===== src/rtl/mvu_stream_output_block_pkg.sv =====
// Shared definitions for the MVU stream control blocks.
// Contents:
//   out_state_t - output FIFO fill state (EMPTY / PARTIAL / FULL)
//   clog2_min1  - ceil(log2(n)) clamped to at least 1, for counter and
//                 pointer widths that must stay legal when n == 1
package mvu_stream_pkg;

    typedef enum logic [1:0] {
        EMPTY   = 2'd0,
        PARTIAL = 2'd1,
        FULL    = 2'd2
    } out_state_t;

    function automatic int clog2_min1(input int n);
        int w;
        w = 1;
        while ((1 << w) < n) begin
            w = w + 1;
        end
        return w;
    endfunction

endpackage


===== src/rtl/mvu_stream_output_block_if.sv =====
// Output stream bundle of the MVU: valid/ready handshake with a PE-wide
// data vector and a last-bank tag.
// Signals:
//   out_v    - beat valid (driven by master)
//   out_data - PE*ACC_W beat payload, PE0 in the LSBs (driven by master)
//   out_last - beat belongs to the final filter bank (driven by master)
//   rready   - consumer ready (driven by slave)
interface mvu_stream_output_block_if #(
    parameter int PE    = 4,
    parameter int ACC_W = 16
);
    logic                  out_v;
    logic [PE*ACC_W-1:0]   out_data;
    logic                  out_last;
    logic                  rready;

    modport master (output out_v, output out_data, output out_last, input rready);
    modport slave  (input out_v, input out_data, input out_last, output rready);
endinterface


===== src/rtl/mvu_stream_output_block_fifo.sv =====
// Small output FIFO: DEPTH entries of W bits with wrap-around read/write
// pointers. Written on push, head presented combinationally from the
// register array. The array is cleared on reset so the head is all zeros
// right after reset.
// Ports:
//   clock, resetn - clock and asynchronous active-low reset
//   push, wr_data - write strobe and entry to append
//   pop           - advance the read pointer
//   rd_data       - current head entry
module mvu_stream_out_fifo
    import mvu_stream_pkg::*;
#(
    parameter int DEPTH = 2,
    parameter int W     = 65
) (
    input  logic         clock,
    input  logic         resetn,
    input  logic         push,
    input  logic         pop,
    input  logic [W-1:0] wr_data,
    output logic [W-1:0] rd_data
);
    localparam int PTR_W = clog2_min1(DEPTH);
    localparam logic [PTR_W-1:0] LAST_IDX = PTR_W'(DEPTH - 1);

    logic [W-1:0]     mem [DEPTH];
    logic [PTR_W-1:0] wr_ptr;
    logic [PTR_W-1:0] rd_ptr;

    // Non-power-of-two depths need an explicit wrap rather than overflow.
    function automatic logic [PTR_W-1:0] ptr_inc(input logic [PTR_W-1:0] p);
        if (p == LAST_IDX) begin
            return '0;
        end else begin
            return p + PTR_W'(1);
        end
    endfunction

    // Storage array and pointer registers.
    always_ff @(posedge clock or negedge resetn) begin
        if (!resetn) begin
            wr_ptr <= '0;
            rd_ptr <= '0;
            for (int i = 0; i < DEPTH; i++) begin
                mem[i] <= '0;
            end
        end else begin
            if (push) begin
                mem[wr_ptr] <= wr_data;
                wr_ptr      <= ptr_inc(wr_ptr);
            end
            if (pop) begin
                rd_ptr <= ptr_inc(rd_ptr);
            end
        end
    end

    assign rd_data = mem[rd_ptr];

endmodule


===== src/rtl/mvu_stream_output_block.sv =====
// Transmit-side controller of the MVU stream. Captures the PE accumulator
// vector at the end of every SF pass, buffers it in a small FIFO and drives
// the output valid/ready stream, tagging beats of the last filter bank.
// Ports:
//   clock, resetn - clock and asynchronous active-low reset
//   acc_v         - one-cycle pulse: accumulator vector complete
//   acc_data      - accumulator vector, PE0 in the LSBs
//   stream        - output stream (out_v/out_data/out_last out, rready in)
//   wait_rready   - head is valid but the consumer is stalling (combinational)
//   ovf_err       - sticky: a result arrived while the FIFO had no room
//   occupancy     - number of entries currently buffered
module mvu_stream_output_block
    import mvu_stream_pkg::*;
#(
    parameter int PE    = 4,
    parameter int ACC_W = 16,
    parameter int NF    = 2,
    parameter int DEPTH = 2,
    parameter int CNT_T = $clog2(DEPTH + 1),
    parameter int NF_T  = clog2_min1(NF)
) (
    input  logic                     clock,
    input  logic                     resetn,
    input  logic                     acc_v,
    input  logic [PE*ACC_W-1:0]      acc_data,
    mvu_stream_output_block_if.master stream,
    output logic                     wait_rready,
    output logic                     ovf_err,
    output logic [CNT_T-1:0]         occupancy
);
    localparam int DW = PE * ACC_W;
    localparam logic [CNT_T-1:0] DEPTH_C  = CNT_T'(DEPTH);
    localparam logic [CNT_T-1:0] DEPTH_M1 = CNT_T'(DEPTH - 1);
    localparam logic [CNT_T-1:0] ONE_C    = CNT_T'(1);
    localparam logic [NF_T-1:0]  NF_LAST  = NF_T'(NF - 1);

    out_state_t      state;
    out_state_t      state_next;
    logic            out_v_q;
    logic [NF_T-1:0] nf_wr;
    logic            push;
    logic            pop;
    logic            drop;
    logic [DW:0]     head;
    logic [DW:0]     wr_entry;

    // A full FIFO can still accept when the head leaves in the same cycle.
    assign pop      = out_v_q & stream.rready;
    assign push     = acc_v & ((occupancy < DEPTH_C) | pop);
    assign drop     = acc_v & ~push;
    assign wr_entry = {(nf_wr == NF_LAST), acc_data};

    mvu_stream_out_fifo #(
        .DEPTH (DEPTH),
        .W     (DW + 1)
    ) u_fifo (
        .clock   (clock),
        .resetn  (resetn),
        .push    (push),
        .pop     (pop),
        .wr_data (wr_entry),
        .rd_data (head)
    );

    // Next fill state from the push/pop pair and current occupancy.
    always_comb begin
        state_next = state;
        case (state)
            EMPTY: begin
                if (push) begin
                    state_next = PARTIAL;
                end else begin
                    state_next = EMPTY;
                end
            end
            PARTIAL: begin
                if (push && !pop && (occupancy == DEPTH_M1)) begin
                    state_next = FULL;
                end else if (pop && !push && (occupancy == ONE_C)) begin
                    state_next = EMPTY;
                end else begin
                    state_next = PARTIAL;
                end
            end
            FULL: begin
                if (pop && !push) begin
                    state_next = PARTIAL;
                end else begin
                    state_next = FULL;
                end
            end
            default: begin
                state_next = EMPTY;
            end
        endcase
    end

    // Fill state plus a dedicated out_v flop so the valid line never
    // depends on decoding the state bits.
    always_ff @(posedge clock or negedge resetn) begin
        if (!resetn) begin
            state   <= EMPTY;
            out_v_q <= 1'b0;
        end else begin
            state   <= state_next;
            out_v_q <= (state_next != EMPTY);
        end
    end

    // Occupancy: +1 on push only, -1 on pop only, unchanged otherwise.
    always_ff @(posedge clock or negedge resetn) begin
        if (!resetn) begin
            occupancy <= '0;
        end else begin
            case ({push, pop})
                2'b10:   occupancy <= occupancy + ONE_C;
                2'b01:   occupancy <= occupancy - ONE_C;
                default: occupancy <= occupancy;
            endcase
        end
    end

    // Filter-bank counter advances only on accepted beats; dropped beats
    // must not shift the last-bank tagging.
    always_ff @(posedge clock or negedge resetn) begin
        if (!resetn) begin
            nf_wr <= '0;
        end else if (push) begin
            if (nf_wr == NF_LAST) begin
                nf_wr <= '0;
            end else begin
                nf_wr <= nf_wr + NF_T'(1);
            end
        end
    end

    // Sticky overflow flag, cleared only by reset.
    always_ff @(posedge clock or negedge resetn) begin
        if (!resetn) begin
            ovf_err <= 1'b0;
        end else if (drop) begin
            ovf_err <= 1'b1;
        end
    end

    assign stream.out_v    = out_v_q;
    assign stream.out_data = head[DW-1:0];
    // Gated so a stale tag in an emptied slot never shows on an idle bus.
    assign stream.out_last = out_v_q & head[DW];
    assign wait_rready     = out_v_q & ~stream.rready;

endmodule


===== src/flat_wrapper.sv =====
// flat-port wrapper written by rule: the top's interface ports become plain ports
module mvu_stream_output_block_flat import mvu_stream_pkg::*;
#(
    parameter int PE    = 4,
    parameter int ACC_W = 16,
    parameter int NF    = 2,
    parameter int DEPTH = 2,
    parameter int CNT_T = $clog2(DEPTH + 1),
    parameter int NF_T  = clog2_min1(NF)
)
  (clock, resetn, acc_v, acc_data, wait_rready, ovf_err, occupancy, stream_out_v, stream_out_data, stream_out_last, stream_rready);
  mvu_stream_output_block_if #(.PE(PE), .ACC_W(ACC_W)) stream_i ();
  input  logic clock;
  input  logic resetn;
  input  logic acc_v;
  input  logic [PE*ACC_W-1:0] acc_data;
  output logic wait_rready;
  output logic ovf_err;
  output logic [CNT_T-1:0] occupancy;
  output wire logic [$bits(stream_i.out_v)-1:0] stream_out_v;
  output wire logic [$bits(stream_i.out_data)-1:0] stream_out_data;
  output wire logic [$bits(stream_i.out_last)-1:0] stream_out_last;
  input wire logic [$bits(stream_i.rready)-1:0] stream_rready;
  assign stream_out_v = stream_i.out_v;
  assign stream_out_data = stream_i.out_data;
  assign stream_out_last = stream_i.out_last;
  assign stream_i.rready = stream_rready;
  mvu_stream_output_block #(.PE(PE), .ACC_W(ACC_W), .NF(NF), .DEPTH(DEPTH), .CNT_T(CNT_T), .NF_T(NF_T)) u_core (.clock(clock), .resetn(resetn), .acc_v(acc_v), .acc_data(acc_data), .stream(stream_i), .wait_rready(wait_rready), .ovf_err(ovf_err), .occupancy(occupancy));
endmodule

===== config.mk =====
export PLATFORM = ihp-sg13g2
export DESIGN_NAME = mvu_stream_output_block_flat
export DESIGN_NICKNAME = d
export VERILOG_FILES = /design/src/rtl/mvu_stream_output_block_pkg.sv /design/src/rtl/mvu_stream_output_block_if.sv /design/src/rtl/mvu_stream_output_block_fifo.sv /design/src/rtl/mvu_stream_output_block.sv /design/src/flat_wrapper.sv
export SDC_FILE = /design/constraint.sdc
export NUM_CORES = 1
export LEC_CHECK = 0
export ABC_AREA = 0
export BUFFER_PORTS_ARGS = -buffer_cell sg13g2_buf_2
export CAP_MARGIN = 20
export CORE_AREA = 20 20 167 170
export DETAILED_ROUTE_END_ITERATION = 8
export DIE_AREA = 0 0 187 190
export PLACE_DENSITY = 0.87
export SLEW_MARGIN = 20
export SYNTH_ARGS = -nofsm -noshare
export SYNTH_HDL_FRONTEND = slang
export SYNTH_SLANG_ARGS = --single-unit

===== constraint.sdc =====
create_clock -name clock -period 1.4 [get_ports clock]
set_clock_uncertainty 0.1 [all_clocks]
set_input_delay 0.21 -clock clock [delete_from_list [all_inputs] [get_ports clock]]
set_output_delay 0.21 -clock clock [all_outputs]
set_load 0.01 [all_outputs]

==> results of run 1 <==
worst paths after layout:
kind	start	end	slack, ns
setup / recovery	u_core.u_fifo.rd_ptr	stream_out_data[0]	0.02
hold reg to reg	u_core.ovf_err	u_core.ovf_err	0.19
max in group asynchronous	resetn	u_core.u_fifo.mem[90]	0.69
min in group clock	stream_rready	u_core.u_fifo.rd_ptr	0.03
hold / removal	resetn	u_core.u_fifo.mem[78]	0.02
setup reg to reg	u_core.stream.out_v	u_core.u_fifo.mem[96]	0.09
logic make-up (layout without fill, tap and decap cells):
group	Yosys count	in the layout	synth area share, %
multiplexers	197	197	31.2
flip-flops	139	139	59.2
buffers and inverters	27	339	6.33
AND/OR/NAND/NOR	20	20	1.61
AO/OA/AOI/OAI	13	13	1.17
XOR/XNOR	4	4	0.505
routing by layer:
| metal | routed length [µm] | track usage [%] |
|---|---|---|
| Metal2 | 14000 | 23.5 |
| Metal3 | 10000 | 13.4 |
| Metal4 | 513 | 0.0869 |
| Metal5 | 0 | 0 |
per-stage QoR:
step	cells	instance area (µm²)	util, %	setup TNS, ns
6_report	712	15500	73.9	0
5_1_grt	712	15500	73.9	-0.386
4_1_cts	702	15300	72.9	-0.000861
3_5_place_dp	578	12600	59.9	0
3_3_place_gp	578	12600	59.9	0
2_1_floorplan	400	11500	-	0
cells in the mapped netlist (all sizes together):
cell type  count
a21o           1
xor2           2
nand2          2
inv            2
and2           2
nand3          2
buf           25
mux2         197
nor2b          4
a22oi          1
nand2b         3
a21oi          5
nand3b         1
nor2           4
or2            1
nand4          1
xnor2          2
o21ai          6
dfrbpq       139
worst max-delay path, delay by kind of cell, from the launching register on:
family | cells | cell delay, ns
buffers and inverters | 3 | 0.31
flip-flops | 1 | 0.22
multiplexers | 1 | 0.19
what timing repair did:
action / 4_1_cts / 5_1_grt
hold buffers: 64 / 0
resized for setup: 23 / 13
endpoints found under the hold margin: 128 / 0
setup buffers: 0 / 10
setup endpoints to repair: 53 / 45
state kept, by name (all words and copies together) (netlist names):
| signal | count |
|---|---|
| u_core.occupancy | 2 |
| u_core.state | 2 |
| u_core.u_fifo.wr_ptr | 1 |
| u_core.nf_wr | 1 |
| u_core.u_fifo.mem | 130 |
| u_core.ovf_err | 1 |
| u_core.u_fifo.rd_ptr | 1 |
| u_core.stream.out_v | 1 |
report_power, final:
group | internal, W | switching (W) | total [W]
logic | 0.00358 | 0.00220 | 0.00579
clock network | 0.00341 | 0.00146 | 0.00486
registers | 0.00808 | 0.000786 | 0.00886
area by class of cell:
type                    instances  area share, %
flip-flops and latches        139           43.8
repair buffers                277           20.5
clock buffers                  49           9.68
clock inverters                11          0.385
inverters                       2         0.0701
multi-input cells             234           25.5
==> summary.txt, run 1 <==
status - finished, violations left
failing checks - max-fanout violations
worst slew pin tran - 0.255 ns
most frequent cells in the layout - mux2_1 (191), buf_2 (154), dfrbpq_1 (138)
vias in the first global route - 4805
CP Launch Type - register
worst hold margin - 0.0230 ns
post-synth top area share - 59.2%
Reg clk slew, reported paths - 0.03 ns
Synth Net Count - 468
die area - 0.0355 mm²
CTS Buffer Depth - 3
DR vias - 4358
Crit Path Class - reg -> out
n_taps - 0
RSZ-0062 raised after global routing - yes
initial core utilization - 54.7%
Cell Rows - 38
Num Clock Sinks - 139
Critical-path top delay cell - dfrbpq_2
register area - 0.00681 mm²
detailed router's first-iteration violation count - 203
Syn-to-layout area delta - 35.1%
RD Place Congestion - 0.557
core area - 0.0210 mm²
total routed wirelength - 24.6 mm
Die X - 187 µm
Synth area leader - dfrbpq_1
total grt overflow - 0
area taken by multi-input logic gates - 0.00396 mm²
Layout Nets - 771
# Max-Cap Violations - 0
R2R cell count - 5
CTS tree - built
Seq cells post-synth - 139
post-route minimum period - 1.38 ns
# diodes - 0
initial antenna violation count - 0
I/O pin total - 138
port bufs - 137
Synth Warn # - 1
Critical Path, Cell by Cell - buf_8, buf_2, mux2_1, buf_2
Final Max Slew Viols - 0
Final Cycle Share - 98.7%
P per Cell Area - 1260 mW/mm²
cts bufs inserted - 49
Die Height - 190 µm
hpwl dp - 16.1 mm
leading post-synthesis cells by cell area - dfrbpq_1 (59%), mux2_1 (30%), buf_16 (4.7%)
Final Power - 0.0195 W
worst hold-check path type - in -> async
largest net degree at the start of global routing - 17
Worst-Skew Late Latency - 0.36 ns
fill count - 750
# DRC - 0
Achievable Freq - 724 MHz
drt first pass iters - 4
DR WL/cell - 34.5 µm
Yosys cell types - 26
CP max stage delay - 0.22 ns
syn_area_per_cell - 28.7 µm²
final hold vios - 0
synthesized area - 0.0115 mm²
PnR worst setup slack - 0.0184 ns
antenna-violating nets left - 0
Crit. End Element - output port
max-fanout violation count - 1
CP Data Required Time - 1.09 ns
Total GRT Usage - 8.98%
first-pass GRT wire length - 36.0 mm
share of layout cells above drive strength 1 - 32.6%
CP max FO - 7
CP Data Arrival Time - 1.07 ns
worst relative slew slack - 89.8%
htree depth - 5
VDD IR max - 10.9 mV
Static Leak - 519 nW
Cells after Synth - 400
Finish-stage setup viols - 0
Post-Place Worst Slack - 0.0749 ns
sequential fraction of the synthesis area - 59.2%
Root Driver - buf_8
most common cell after layout, fill and taps aside - mux2_1
vias per inst - 6.12
crit-path most repeated cell - buf_2
Note: power is estimated with default switching activity, not from simulation.
==> run 2, diff against run 1 <==
--- a/config.mk
+++ b/config.mk
@@ -8,10 +8,10 @@
 export ABC_AREA = 0
 export BUFFER_PORTS_ARGS = -buffer_cell sg13g2_buf_2
 export CAP_MARGIN = 20
-export CORE_AREA = 20 20 167 170
+export CORE_AREA = 20 20 166 169
 export DETAILED_ROUTE_END_ITERATION = 8
-export DIE_AREA = 0 0 187 190
-export PLACE_DENSITY = 0.87
+export DIE_AREA = 0 0 186 189
+export PLACE_DENSITY = 0.88
 export SLEW_MARGIN = 20
 export SYNTH_ARGS = -nofsm -noshare
 export SYNTH_HDL_FRONTEND = slang
==> summary.txt, run 2 (same netlist as run 1, synthesis figures left out) <==
CP Launch Type - register
Achievable Freq - 718 MHz
Total GRT Usage - 9.01%
Largest regs - u_core.u_fifo.mem x130, u_core.occupancy x2, u_core.state x2
largest net degree at the start of global routing - 17
Crit. End Element - output port
Syn-to-layout area delta - 34.6%
DR vias - 4318
total grt overflow - 0
Die X - 186 µm
max-fanout violation count - 1
htree depth - 5
PnR worst setup slack - 0.00811 ns
CP Data Arrival Time - 1.08 ns
n_taps - 0
Die Height - 189 µm
vias in the first global route - 4719
Reg clk slew, reported paths - 0.02 ns
Layout Nets - 765
worst slew pin tran - 0.238 ns
Final Cycle Share - 99.4%
core area - 0.0209 mm²
hpwl dp - 15.8 mm
CP Data Required Time - 1.09 ns
most frequent cells in the layout - mux2_1 (191), buf_2 (152), dfrbpq_1 (138)
area taken by multi-input logic gates - 0.00396 mm²
RD Place Congestion - 0.577
port bufs - 137
post-route minimum period - 1.39 ns
Post-Place Worst Slack - 0.101 ns
Root Driver - buf_8
initial antenna violation count - 0
CTS Buffer Depth - 3
final hold vios - 0
Final Max Slew Viols - 0
most common cell after layout, fill and taps aside - mux2_1
post-layout util - 74.1%
fill count - 723
# Max-Cap Violations - 0
CP max FO - 8
vias per inst - 6.12
total routed wirelength - 23.7 mm
initial core utilization - 55.0%
failing checks - max-fanout violations
first-pass GRT wire length - 35.8 mm
CTS tree - built
Static Leak - 519 nW
status - finished, violations left
Finish-stage setup viols - 0
worst hold-check path type - in -> reg
Worst-Skew Late Latency - 0.36 ns
detailed router's first-iteration violation count - 189
drt first pass iters - 4
VDD IR max - 16.8 mV
# diodes - 0
P per Cell Area - 1250 mW/mm²
Num Clock Sinks - 139
register area - 0.00681 mm²
worst relative slew slack - 90.5%
share of layout cells above drive strength 1 - 32.7%
antenna-violating nets left - 0
DR WL/cell - 33.6 µm
Crit Path Class - reg -> out
die area - 0.0352 mm²
max reg flops - 130
# DRC - 0
cts bufs inserted - 49
I/O pin total - 138
register bank with the most flops - u_core.u_fifo.mem
Cell Rows - 38
RSZ-0062 raised after global routing - yes
run 2: repair_timing:
action	CTS	global route
hold buffers	64	0
endpoints found under the hold margin	128	0
gates cloned	0	0
resized for setup	18	5
endpoints found under the setup margin	62	54
setup buffers	2	2
pin swaps	0	0
run 2: critical path, stage by stage, from the launching register on:
cell	delay, ns
dfrbpq_2	0.24
buf_8	0.12
buf_8	0.09
mux2_1	0.17
buf_2	0.09
run 2: per-layer routing:
metal   vias up  track usage (%)  routed length (µm)
Metal3       70             13.0                9660
Metal5        -                0                   0
Metal2     2089             24.1               13600
Metal1     2159                -                   -
Metal4        0                0                 448
run 2: metrics by stage:
| stage | hold WS (ns) | TNS [ns] | total power [W] | area [µm²] | cells |
|---|---|---|---|---|---|
| floorplan | 0.164 | 0 | 0.0122 | 11500 | 400 |
| global placement | 0.172 | 0 | 0.0138 | 12700 | 578 |
| detailed placement | 0.182 | 0 | 0.0140 | 12700 | 578 |
| CTS | 0.0284 | -0.102 | 0.0192 | 15400 | 704 |
| global route | 0.0584 | -0.706 | 0.0201 | 15500 | 706 |
| finish | 0.0443 | 0 | 0.0194 | 15500 | 706 |
run 2: worst paths after layout:
| kind | from | endpoint | cells past startpoint | slack (ns) |
|---|---|---|---|---|
| setup / recovery | u_core.u_fifo.rd_ptr | stream_out_data[4] | 4 | 0.008 |
| hold / removal | stream_rready | u_core.u_fifo.rd_ptr | 3 | 0.04 |
| setup reg to reg | u_core.stream.out_v | u_core.u_fifo.mem[122] | 5 | 0.12 |
| hold reg to reg | u_core.ovf_err | u_core.ovf_err | 1 | 0.19 |
| max in group asynchronous | resetn | u_core.u_fifo.mem[57] | 3 | 0.73 |
| min in group asynchronous | resetn | u_core.u_fifo.mem[13] | 2 | 0.11 |
run 2: final cells by class:
class | instances | share of cell area [%]
Sequential cell | 139 | 44.0
Clock buffer | 49 | 9.72
Timing Repair Buffer | 271 | 20.2
Inverter | 2 | 0.0703
Clock inverter | 11 | 0.387
Multi-Input combinational cell | 234 | 25.6
run 2: power breakdown:
group / switching (W) / internal (W) / total, W
combinational: 0.00214 / 0.00353 / 0.00567
clock: 0.00146 / 0.00341 / 0.00486
sequential: 0.000755 / 0.00808 / 0.00883
total: 0.00435 / 0.0150 / 0.0194
==> run 3, diff against run 2 <==
--- a/config.mk
+++ b/config.mk
@@ -8,9 +8,11 @@
 export ABC_AREA = 0
 export BUFFER_PORTS_ARGS = -buffer_cell sg13g2_buf_2
 export CAP_MARGIN = 20
-export CORE_AREA = 20 20 166 169
+export CELL_PAD_IN_SITES_DETAIL_PLACEMENT = 0
+export CELL_PAD_IN_SITES_GLOBAL_PLACEMENT = 1
+export CORE_AREA = 20 20 178 181
 export DETAILED_ROUTE_END_ITERATION = 8
-export DIE_AREA = 0 0 186 189
+export DIE_AREA = 0 0 198 201
 export PLACE_DENSITY = 0.88
 export SLEW_MARGIN = 20
 export SYNTH_ARGS = -nofsm -noshare
==> summary.txt, run 3 (same netlist as run 1, synthesis figures left out) <==
CTS tree - built
total grt overflow - 0
RSZ-0062 raised after global routing - yes
# Max-Cap Violations - 0
fill count - 1066
htree depth - 5
CP Data Arrival Time - 1.08 ns
CTS Buffer Depth - 3
Cell Rows - 41
post-route minimum period - 1.39 ns
DR WL/cell - 31.3 µm
Crit. End Element - output port
core area - 0.0244 mm²
worst relative slew slack - 89.9%
final hold vios - 0
antenna-violating nets left - 0
Layout Nets - 773
drt first pass iters - 4
Worst-Skew Late Latency - 0.36 ns
largest net degree at the start of global routing - 17
cts bufs inserted - 49
Die X - 198 µm
first-pass GRT wire length - 33.5 mm
vias per inst - 5.74
register area - 0.00681 mm²
R2R cell count - 5
total routed wirelength - 22.3 mm
Worst Hold Path EP - u_core.u_fifo.mem[2]
VDD IR max - 11.9 mV
vias in the first global route - 4709
initial core utilization - 47.1%
Static Leak - 715 nW
Worst Hold Depth - 4
# diodes - 0
worst hold-check path type - in -> reg
share of layout cells above drive strength 1 - 33.3%
CP Launch Type - register
Final Power - 0.0194 W
Reg clk slew, reported paths - 0.03 ns
P per Cell Area - 1240 mW/mm²
max-fanout violation count - 1
Die Height - 201 µm
CP max FO - 7
detailed router's first-iteration violation count - 145
# DRC - 0
placed cell areas - 0.0127 mm²
Root Driver - buf_8
failing checks - max-fanout violations
register bank with the most flops - u_core.u_fifo.mem
Finish-stage setup viols - 0
Total GRT Usage - 7.44%
Final Cycle Share - 99.6%
most common cell after layout, fill and taps aside - mux2_1
Achievable Freq - 717 MHz
max reg flops - 130
CP Data Required Time - 1.09 ns
Num Clock Sinks - 139
R2R setup slack - 0.15 ns
die area - 0.0398 mm²
Syn-to-layout area delta - 36.4%
status - finished, violations left
Largest regs - u_core.u_fifo.mem x130, u_core.occupancy x2, u_core.state x2
Final Max Slew Viols - 0
initial antenna violation count - 0
reg-to-reg startpoint - u_core.stream.out_v
Hold Startpoint - acc_v
port bufs - 137
I/O pin total - 138
worst r2r dst - u_core.u_fifo.mem[95]
hpwl dp - 15.9 mm
DR vias - 4095
RD Place Congestion - 0.542
most frequent cells in the layout - mux2_1 (191), buf_2 (152), dfrbpq_1 (138)
n_taps - 0
Finished Cell Area - 0.0157 mm²
worst slew pin tran - 0.253 ns
Crit Path Class - reg -> out
area taken by multi-input logic gates - 0.00396 mm²
## run 3: cell count changes in the layout (fill, tap and decap cells not counted), sizes merged
cell	previous run	this run
buf	256	262
dlygate4sd3	64	66
## run 3: power by group
group	switching (W)	total, W	internal, W
Sequential	0.000721	0.00880	0.00808
Clock	0.00143	0.00484	0.00341
Combinational	0.00210	0.00576	0.00366
## run 3: worst max-delay path by stage
stage                            end  depth (start not counted)  slack (ns)                 start
6_report         stream_out_data[44]                          4       0.006  u_core.u_fifo.rd_ptr
3_3_place_gp   u_core.u_fifo.mem[53]                          6        0.14         stream_rready
4_1_cts              stream_out_last                          4       -0.03  u_core.u_fifo.rd_ptr
3_5_place_dp   u_core.u_fifo.mem[78]                          6        0.11         stream_rready
2_1_floorplan  u_core.u_fifo.mem[10]                          6        0.30   u_core.stream.out_v
5_1_grt          stream_out_data[44]                          4       -0.04  u_core.u_fifo.rd_ptr
## run 3: metal layers
metal   routed length [µm]  global-route usage, %  part of all wire, %  vias up
Metal4                 142                      0                 0.64        0
Metal3                9760                   11.8                   44       28
Metal1                   -                      -                    -     2179
Metal5                   0                      0                    0        -
Metal2               12400                   18.9                   56     1888
## run 3: per-stage QoR
step	TNS, ns	worst slack [ns]	hold WS (ns)	std cells	utilization (%)
floorplan	0	0.302	0.164	400	-
global placement	0	0.141	0.176	577	52.0
detailed placement	0	0.109	0.178	580	52.1
CTS	-0.0262	-0.0262	0.00205	712	63.7
global route	-0.406	-0.0372	0.116	714	64.3
finish	0	0.00590	0.107	714	64.3
## run 3: area by class of cell
type | instances | area share (%)
Sequential cell | 139 | 43.4
Multi-Input combinational cell | 234 | 25.3
Timing Repair Buffer | 279 | 21.3
Clock buffer | 49 | 9.59
Clock inverter | 11 | 0.382
Inverter | 2 | 0.0694
## run 3: worst max-delay path, stage by stage, from the launching register on
cell      delay [ns]
dfrbpq_2        0.23
buf_8           0.12
buf_1           0.08
mux2_1          0.18
buf_2           0.10
## run 3: repair_timing
item | 4_1_cts | 5_1_grt
setup buffers | 7 | 1
hold buffers | 65 | 1
hold endpoints to repair | 129 | 3
gates resized for setup | 28 | 11
cloned | 0 | 0
endpoints found under the setup margin | 55 | 25
